**src/rtl/debouncer.sv**
```systemverilog
// rtl/debouncer.sv - two-flop synchroniser plus stability counter for a bouncy button input
// out follows the synchronised level only after STABLE_CYCLES consecutive differing cycles.
module debouncer #(
    parameter int STABLE_CYCLES = 500000,
    parameter int CNT_WIDTH     = 20
) (
    input  logic clk,
    input  logic reset,
    input  logic signal,
    output logic out
);

    localparam logic [CNT_WIDTH-1:0] LP_CNT_LAST = CNT_WIDTH'(STABLE_CYCLES - 1);

    logic                 r_s1;
    logic                 r_s2;
    logic [CNT_WIDTH-1:0] r_cnt;
    logic                 w_differs;
    logic                 w_cnt_done;

    assign w_differs  = (r_s2 != out);
    assign w_cnt_done = (r_cnt == LP_CNT_LAST);

    always_ff @(posedge clk or negedge reset) begin
        if (!reset) begin
            r_s1 <= 1'b0;
            r_s2 <= 1'b0;
        end else begin
            r_s1 <= signal;
            r_s2 <= r_s1;
        end
    end

    // Any cycle where s2 matches out clears the count, so glitches never accumulate.
    always_ff @(posedge clk or negedge reset) begin
        if (!reset) begin
            r_cnt <= '0;
            out   <= 1'b0;
        end else if (!w_differs) begin
            r_cnt <= '0;
        end else if (w_cnt_done) begin
            out   <= r_s2;
            r_cnt <= '0;
        end else begin
            r_cnt <= r_cnt + CNT_WIDTH'(1);
        end
    end

endmodule

```
**config.mk**
```make
export PLATFORM = ihp-sg13g2
export DESIGN_NAME = debouncer
export DESIGN_NICKNAME = d
export VERILOG_FILES = /design/src/rtl/debouncer.sv
export SDC_FILE = /design/constraint.sdc
export NUM_CORES = 1
export LEC_CHECK = 0
export ABC_AREA = 1
export BUFFER_PORTS_ARGS = -buffer_cell sg13g2_buf_2
export CORE_AREA = 30 30 93 96
export DETAILED_ROUTE_END_ITERATION = 10
export DIE_AREA = 0 0 123 126
export PLACE_DENSITY = 0.68
export SYNTH_ARGS = -nofsm -noshare
export SYNTH_HDL_FRONTEND = slang
export SYNTH_SLANG_ARGS = --single-unit
```
**constraint.sdc**
```tcl
create_clock -name clk -period 3.9 [get_ports clk]
set_input_delay 0.195 -clock clk [delete_from_list [all_inputs] [get_ports clk]]
set_output_delay 0.195 -clock clk [all_outputs]
set_load 0.03 [all_outputs]
```
==> metrics, run 1 <==
Synth area leader=dfrbpq_1; register area share after synthesis=0.594; die width=123 µm; first-pass GRT wire length=4370 µm; Crit-path slowest cell=nand4_1; worst slack, placed=2200 ps; drt total wl=2520 µm; top post-synthesis cells by count=nor2_1, dfrbpq_1, inv_1, nor3_1, nand2_1; Mean Syn Cell Area=16.2 µm²; Lkg Pwr=129 nW; Final Critical Period=1730 ps; Synth warnings=1; family with the most delay on the worst path=simple AND/OR/NAND/NOR gates; grt ovf=0; Layout Cells excl Fill=129; Syn Nets=120; critical path launch point=r_cnt[0]; routability cong.=0.465; clk sinks=23; Final nets=133; TAP cells=0; CP most frequent cell=nand4_1; worst hold path type=in2reg; Buffers & Inverters on Critical Path=0; First DRT Iteration DRCs=56; Avg Vias per Cell=5.95; crit path to=r_cnt[19]; post-CTS sizing=0; worst hold slack=72.5 ps; Starting Density=0.473; Synth area leaders=dfrbpq_1, nor2_1, nor3_1; Final Hold Fails=0; CTS root buf=buf_2; reg2reg start=r_cnt[0]; crit-path cells=nand2_2, nor3_2, nand4_1, nor3_2, nand4_1, nor3_1, nand4_1, nand2_1, nand2_1, nor2b_1; gr usage total=0.0252; Clock Path Buffers=2; CTS tree=done; CP Class=reg2reg; setup TNS=0 ps; critical path capture point type=register; # diodes=0; vias in the first global route=770; Post-CTS Setup Repair Bufs=0; core area=0.00401 mm²; Worst-Skew Late Latency=200 ps; Die ar.=0.0155 mm²; H-tree Lvls=2; CP max stage delay=230 ps; Port Buffers=3; IO Pins=4; fmax=577 MHz; Routed Antenna Nets=0; status=complete, no violations; vias after detailed routing=767; area growth from synthesis to layout=5.26%; most numerous cell in the Yosys netlist=nor2_1; clock-pin slew on the worst setup and hold paths=70 ps; r2r endpoint=r_cnt[19]; die height=126 µm; Netlist Area Pre-Place=0.00190 mm²; placed insts=123; post-route setup slack=2170 ps; Setup Skew=6.44 ps; worst vdd rail ir drop=0.000720 V; drt pass-1 iters=4; antenna violations before repair=0; largest net degree at the start of global routing=9; synthesis-stage register bit count=23; max cap viols=0; Main synth FF type=dfrbpq_1; cts bufs inserted=5; RSZ-0062 raised after global routing=false; worst slew pin tran=242 ps; share of cells above drive strength 1=0.101; WL/cell=19.5 µm; hold buffers post-CTS=0; final max-slew violation count=0; CP Depth=10; FF-to-FF path depth=10; Slew HR=0.903; power density cells=201 mW/mm²; Rows=17; r2r setup slk=2170 ps; Post-DP Area=0.00195 mm²; CP max FO=4; Finish-stage setup viols=0; startpoint types=register; WP data required=3980 ps; Finished Cell Area=0.00200 mm²; Cells after Synth=117; detailed placer's ending HPWL=1980 µm; share of the synthesized area in the top cell type=0.594; Synth cell types=16; post-route clock period utilization=0.444; DRC Markers=0; max-fanout violation count=0; crit path DAT=1820 ps
## layer usage
metal   wire, µm  track usage
Metal5         0            0
Metal4        28            0
Metal3      1050       0.0401
Metal2      1440       0.0636
## worst min path at each step
stage,startpoint,endpoint,slack (ps),cells past startpoint
4_1_cts,signal,r_s1,60,1
3_5_place_dp,r_s1,r_s2,190,0
2_1_floorplan,r_s1,r_s2,180,0
3_3_place_gp,r_s1,r_s2,190,0
6_report,signal,r_s1,70,1
5_1_grt,signal,r_s1,40,1
## where the power goes
| part | total, mW | switching [mW] | internal (mW) |
|---|---|---|---|
| Sequential | 0.320 | 0.00124 | 0.319 |
| Combinational | 0.00883 | 0.00644 | 0.00238 |
| Clock | 0.0723 | 0.0459 | 0.0264 |
| Total | 0.401 | 0.0535 | 0.348 |
## worst reg2reg max path: stages, from the launching register on
cell and delay, ps:
dfrbpq_1 220, nand2_2 70, nor3_2 130, nand4_1 210, nor3_2 160, nand4_1 230
nor3_1 220, nand4_1 200, nand2_1 70, nand2_1 50, nor2b_1 60
## kinds of logic (layout without fill, tap and decap cells)
logic type	Yosys count	in the layout	share of synthesized area
mux	1	1	0.00957
compound gates	1	1	0.00478
flops	23	23	0.594
simple gates	70	70	0.322
buf+inv	21	33	0.0612
xor+xnor	1	1	0.00766
## state kept, by name, summed over array words and instances (netlist names)
register / cells
r_s2: 1
out: 1
r_cnt: 20
r_s1: 1
## layout by cell type, fill, tap and decap left out, drive strengths merged
cell     n
nor2b    3
o21ai    1
nand3    1
nor3    21
nand2   12
nor4     2
mux2     1
nand4    5
dfrbpq  23
nor2    26
xor2     1
buf     12
inv     21
## per-stage QoR
stage           util  power, mW
2_1_floorplan      -      0.329
3_3_place_gp   0.485      0.334
3_5_place_dp   0.485      0.335
4_1_cts        0.498      0.405
5_1_grt        0.498      0.415
6_report       0.498      0.401
## final cells by class
| cell class | instances | area (µm²) |
|---|---|---|
| fill | 249 | 2010 |
| inverter | 20 | 109 |
| clock inverter | 1 | 5.44 |
| multi-input combinational | 73 | 653 |
| timing repair buffer | 7 | 56.2 |
| sequential | 23 | 1130 |
| clock buffer | 5 | 45.4 |
(Power assumes the default switching activity.)
==> run 2, diff against run 1 <==
- ABC_AREA: 1 -> 0
- CORE_AREA: 30 30 93 96 -> unset
- CORE_MARGIN: unset -> 30
- CORE_UTILIZATION: unset -> 50
- DIE_AREA: 0 0 123 126 -> unset
- PLACE_DENSITY: 0.68 -> 0.69
- clock period: 3.9 -> 1.8 ns (I/O delays scaled with it)
==> run 2 against run 1 <==
  * Worst hold slack better by 5.2 ps
  * Via count is 0.52% higher
  * Maximum frequency is 34% higher
  * Area after synthesis is 6.6% higher
  * Combinational power is 140% higher
  * Synthesized cell count is 7.7% lower
  * Cell count is 6.2% lower
  * Power is 120% higher
  * Sequential share of layout area is 3.7 points lower
  * Critical path depth is 6 lower
  * Sequential power is 120% higher
  * Final area is 7.0% higher
  * Largest power group unchanged
==> metrics, run 2 <==
status=complete, no violations (unchanged); die width=124 µm (was 123 µm); hold buffers post-CTS=1 (was 0); Lkg Pwr=110 nW (was 129 nW); Crit-path slowest cell=nand4_1 (unchanged); Metal4 WL post-DR=11 µm (was 28 µm); placed insts=114 (was 123); largest net degree at the start of global routing=9 (unchanged); H-tree Lvls=2 (unchanged); cts bufs inserted=5 (unchanged); Synth area leaders=dfrbpq_1, xnor2_1, nor2_1 (was dfrbpq_1, nor2_1, nor3_1); CTS tree=done (unchanged); r2r setup slk=510 ps (was 2170 ps); gr usage total=0.0256 (was 0.0252); worst hold path type=in2async (was in2reg); drt total wl=2700 µm (was 2520 µm); Synth cell types=23 (was 16); synthesis-stage register bit count=23 (unchanged); clk sinks=23 (unchanged); Switching Power=122 µW (was 53.5 µW); power density cells=411 mW/mm² (was 201 mW/mm²); clock-pin slew on the worst setup and hold paths=60 ps (was 70 ps); Final Critical Period=1290 ps (was 1730 ps); CTS root buf=buf_2 (unchanged); top post-synthesis cells by count=dfrbpq_1, nor2_1, xnor2_1, nor3_1, nor4_1 (was nor2_1, dfrbpq_1, inv_1, nor3_1, nand2_1); max FFs per register=20 (unchanged); Synth warnings=1 (unchanged); Port Buffers=3 (unchanged); switch share=0.139 (was 0.133); first-pass GRT wire length=4370 µm (unchanged); First DRT Iteration DRCs=44 (was 56); Setup Skew=11.5 ps (was 6.44 ps); RSZ-0062 raised after global routing=false (unchanged); vias after detailed routing=771 (was 767); Internal=756 µW (was 348 µW); most numerous cell in the Yosys netlist=dfrbpq_1 (was nor2_1); Worst-Skew Late Latency=200 ps (about the same); Comb pwr share=0.024 (was 0.022); grt ovf=0 (unchanged); critical path capture point type=register (unchanged); Clock Path Buffers=2 (unchanged); TAP cells=0 (unchanged); WL/cell=22.3 µm (was 19.5 µm); Finished Cell Area=0.00214 mm² (was 0.00200 mm²); detailed placer's ending HPWL=2010 µm (was 1980 µm); Post-CTS Setup Repair Bufs=0 (unchanged); family with the most delay on the worst path=simple AND/OR/NAND/NOR gates (unchanged); worst hold slack=77.8 ps (was 72.5 ps); Avg Vias per Cell=6.37 (was 5.95); Buffers & Inverters on Critical Path=0 (unchanged); Rows=16 (was 17); fmax=774 MHz (was 577 MHz); register area share after synthesis=0.557 (was 0.594); setup TNS=0 ps (unchanged); Reg power frac=0.793 (was 0.798); worst slew pin tran=305 ps (was 242 ps); Slew HR=0.878 (was 0.903); Cells after Synth=108 (was 117); most frequent cells in the layout=dfrbpq_1, nor2_1, xnor2_1 (was nor2_1, dfrbpq_1, inv_1); startpoint types=register (unchanged); Layout Cells excl Fill=121 (was 129); vias in the first global route=762 (was 770); antenna violations before repair=0 (unchanged); Synth area leader=dfrbpq_1 (unchanged); final core occ=0.562 (was 0.498); CP max stage delay=300 ps (was 230 ps); clock power share=0.183 (was 0.180); CP max FO=6 (was 4); crit-path cells=nand4_1, nor4_2, mux2_2, nor4_1 (was nand2_2, nor3_2, nand4_1, nor3_2, nand4_1, nor3_1, nand4_1, nand2_1, nand2_1, nor2b_1); WP data required=1860 ps (was 3980 ps); DRC Markers=0 (unchanged); post-CTS sizing=0 (unchanged); Finish-stage setup viols=0 (unchanged); CP Class=reg2reg (unchanged); final max-slew violation count=0 (unchanged); Main synth FF type=dfrbpq_1 (unchanged); Mean Syn Cell Area=18.7 µm² (was 16.2 µm²); drt pass-1 iters=4 (unchanged); Top Metal Used=Metal4 (unchanged); Final nets=125 (was 133); routability cong.=0.474 (was 0.465); area growth from synthesis to layout=5.66% (was 5.26%); Routed Antenna Nets=0 (unchanged); IO Pins=4 (unchanged); max cap viols=0 (unchanged); Syn Nets=111 (was 120); die height=124 µm (was 126 µm); Die ar.=0.0153 mm² (was 0.0155 mm²); most flop-heavy register=r_cnt (unchanged); Final Hold Fails=0 (unchanged); crit path DAT=1350 ps (was 1820 ps); # diodes=0 (unchanged); Starting Density=0.531 (was 0.473); WL Metal2=1490 µm (was 1440 µm); WL Metal3=1200 µm (was 1050 µm); max-fanout violation count=0 (unchanged); share of cells above drive strength 1=0.0909 (was 0.101); core area=0.00380 mm² (was 0.00401 mm²); share of the synthesized area in the top cell type=0.557 (was 0.594); post-route clock period utilization=0.717 (was 0.444); Post-DP Area=0.00207 mm² (was 0.00195 mm²); leading cell type in the layout, fill and taps excluded=dfrbpq_1 (was nor2_1); worst vdd rail ir drop=0.00208 V (was 0.000720 V); Netlist Area Pre-Place=0.00202 mm² (was 0.00190 mm²)
run 2: cell types whose count changed after synthesis, moves of 7 or more:
cell,previous run,this run
nor4_1,1,8
inv_1,20,5
nor3_1,19,9
nor2_1,26,15
nand2_1,10,3
xnor2_1,0,14
run 2: worst register-to-register path: stages (launching register included):
cell and delay, ps:
dfrbpq_1 220, nand4_1 300, nor4_2 280, mux2_2 240
nor4_1 120
run 2: cell families (layout without fill, tap and decap cells):
group,Yosys count,in the layout,share of synthesized area
mux,3,3,0.0278
xor+xnor,17,17,0.122
simple gates,53,53,0.251
buf+inv,10,23,0.0323
compound gates,2,2,0.00898
flops,23,23,0.557
run 2: stage by stage:
step | total power, mW | setup WS [ps]
3_3_place_gp | 0.728 | 553
6_report | 0.879 | 509
4_1_cts | 0.884 | 525
2_1_floorplan | 0.717 | 661
3_5_place_dp | 0.729 | 538
5_1_grt | 0.900 | 417
run 2: layout make-up:
type,instances,area (µm²)
Sequential cell,23,1130
Clock buffer,5,45.4
Clock inverter,1,5.44
Inverter,5,27.2
Fill cell,208,1670
Multi-Input combinational cell,75,829
Timing Repair Buffer,12,102
run 2: final timing paths:
path,startpoint,end,cells past startpoint
worst max-delay path,r_cnt[10],r_cnt[17],4
worst min-delay path,reset,r_cnt[0],1
worst max register to register,r_cnt[10],r_cnt[17],4
worst min register to register,r_s1,r_s2,0
max in group asynchronous,reset,r_cnt[17],3
min in group clk,r_s1,r_s2,0
run 2: per-layer routing:
layer   global-route usage  up-vias
Metal1                   -      419
Metal2              0.0634      348
Metal3              0.0415        4
Metal4                   0        0
Metal5                   0        -
run 2: power groups by stage:
| stage | Clock (mW) | Sequential [mW] | Combinational [mW] |
|---|---|---|---|
| final | 0.161 | 0.696 | 0.0211 |
| after global placement | 0 | 0.709 | 0.0190 |
| after global routing | 0.182 | 0.695 | 0.0235 |
| after detailed placement | 0 | 0.709 | 0.0200 |
| after floorplan | 0 | 0.709 | 0.00820 |
| after CTS | 0.167 | 0.696 | 0.0214 |
==> run 3, diff against run 2 <==
- PLACE_DENSITY: 0.69 -> 0.72
- clock period: 1.8 -> 1.15 ns (I/O delays scaled with it)
==> run 3 against run 2 <==
  * Clock power grew 55%
  * Largest cell class unchanged
  * Worst hold slack got worse by 2.6 ps
  * Critical path depth up 2
  * Worst setup slack got worse by 470 ps
==> metrics, run 3 (same netlist as run 2, synthesis figures left out) <==
status=complete, no violations (unchanged); clock-pin slew on the worst setup and hold paths=70 ps (was 60 ps); die height=124 µm (unchanged); core area=0.00380 mm² (unchanged); Clock Path Buffers=2 (unchanged); max FFs per register=20 (unchanged); Layout fillers=205 (was 208); r2r endpoint=out (was r_cnt[17]); TAP cells=0 (unchanged); post-route clock period utilization=0.964 (was 0.717); power density cells=577 mW/mm² (was 411 mW/mm²); drt pass-1 iters=4 (unchanged); IO Pins=4 (unchanged); RSZ-0062 raised after global routing=true (was false); CTS root buf=buf_2 (unchanged); most flop-heavy register=r_cnt (unchanged); Final Hold Fails=0 (unchanged); Die ar.=0.0153 mm² (unchanged); vias in the first global route=832 (was 762); DRC Markers=0 (unchanged); final max-slew violation count=0 (unchanged); reg2reg start=r_cnt[11] (was r_cnt[10]); vias after detailed routing=892 (was 771); H-tree Lvls=2 (unchanged); area growth from synthesis to layout=17.9% (was 5.66%); Layout Cells excl Fill=142 (was 121); First DRT Iteration DRCs=63 (was 44); Setup Skew=6.91 ps (was 11.5 ps); leading cell type in the layout, fill and taps excluded=buf_1 (was dfrbpq_1); Port Buffers=3 (unchanged); drt total wl=3250 µm (was 2700 µm); Finish-stage setup viols=0 (unchanged); detailed placer's ending HPWL=2220 µm (was 2010 µm); WP data required=1220 ps (was 1860 ps); most frequent cells in the layout=buf_1, dfrbpq_1, nor2_1 (was dfrbpq_1, nor2_1, xnor2_1); cts bufs inserted=5 (unchanged); Worst-Skew Late Latency=200 ps (about the same); share of cells above drive strength 1=0.176 (was 0.0909); # diodes=0 (unchanged); critical path capture point type=register (unchanged); placed insts=130 (was 114); worst slew pin tran=239 ps (was 305 ps); CP max FO=4 (was 6); Crit-path slowest cell=dfrbpq_1 (was nand4_1); WL/cell=22.9 µm (was 22.3 µm); Rows=16 (unchanged); r2r setup slk=40 ps (was 510 ps); die width=124 µm (unchanged); CP Class=reg2reg (unchanged); Routed Antenna Nets=0 (unchanged); routability cong.=0.463 (was 0.474); max-fanout violation count=0 (unchanged); final core occ=0.626 (was 0.562); max cap viols=0 (unchanged); antenna violations before repair=0 (unchanged); Starting Density=0.531 (unchanged); Final Critical Period=1110 ps (was 1290 ps); Slew HR=0.905 (was 0.878); Avg Vias per Cell=6.28 (was 6.37); crit path DAT=1180 ps (was 1350 ps); worst hold path type=in2async (unchanged); startpoint types=register (unchanged); Lkg Pwr=94.8 nW (was 110 nW); critical path launch point=r_cnt[11] (was r_cnt[10]); grt ovf=0 (unchanged); FF-to-FF path depth=6 (was 4); CP max stage delay=200 ps (was 300 ps); Final nets=146 (was 125); worst vdd rail ir drop=0.00287 V (was 0.00208 V); first-pass GRT wire length=4830 µm (was 4370 µm); clk sinks=23 (unchanged); CTS tree=done (unchanged); crit-path cells=buf_1, buf_1, inv_2, and4_1, and4_1, mux2_1 (was nand4_1, nor4_2, mux2_2, nor4_1); crit path to=out (was r_cnt[17]); largest net degree at the start of global routing=9 (unchanged); gr usage total=0.0280 (was 0.0256); fmax=902 MHz (was 774 MHz)
## run 3: cell types whose count changed in the layout (fill, tap and decap cells not counted), sizes merged
cell	delta
buf	+21
## run 3: final cells by class
class,count,area (µm²),area share
clock inverter,1,5.44,0.00228
sequential,23,1130,0.474
multi-input combinational,75,905,0.380
inverter,5,29.0,0.0122
timing repair buffer,33,267,0.112
clock buffer,5,45.4,0.0190
## run 3: critical path: cells and delay by family, from the launching register on
family | cells | cell delay [ps]
buffers and inverters | 3 | 230
muxes | 1 | 190
and+or+nand+nor | 2 | 370
DFF | 1 | 200
## run 3: per-layer routing
metal / vias to the layer above / track usage / routed length, µm
Metal5: - / 0 / 0
Metal4: 0 / 0 / 117
Metal3: 22 / 0.0404 / 1220
Metal2: 413 / 0.0758 / 1910
Metal1: 457 / - / -
## run 3: stage by stage
step | setup TNS [ps] | power (mW) | setup slack (ps) | hold WS (ps) | instance area, µm²
2_1_floorplan | 0 | 1.12 | 11.2 | 89.7 | 2020
3_3_place_gp | 0 | 1.14 | 48.1 | 149 | 2190
4_1_cts | 0 | 1.38 | 10.6 | 70.8 | 2260
5_1_grt | -36.7 | 1.41 | -26.5 | 64.9 | 2380
3_5_place_dp | 0 | 1.14 | 16.7 | 150 | 2190
6_report | 0 | 1.37 | 41.3 | 75.1 | 2380
## run 3: report_power, final
group	switching [mW]	internal (mW)
Clock	0.159	0.0896
Sequential	0.00460	1.08
Combinational	0.0243	0.0140
## run 3: worst min-delay path by stage
| stage | startpoint | end | slack (ps) |
|---|---|---|---|
| final | reset | r_s1 | 80 |
| after global routing | reset | r_cnt[2] | 60 |
| after CTS | reset | r_cnt[2] | 70 |
| after detailed placement | signal | r_s1 | 150 |
| after global placement | signal | r_s1 | 150 |
| after floorplan | signal | r_s1 | 90 |
## run 3: repair_timing
item / in CTS / in global routing
setup buffers: 0 / 5
pin swaps: 2 / 6
endpoints found under the hold margin: 1 / 0
endpoints found under the setup margin: 1 / 11
hold buffers: 1 / 0
gates resized for setup: 0 / 13
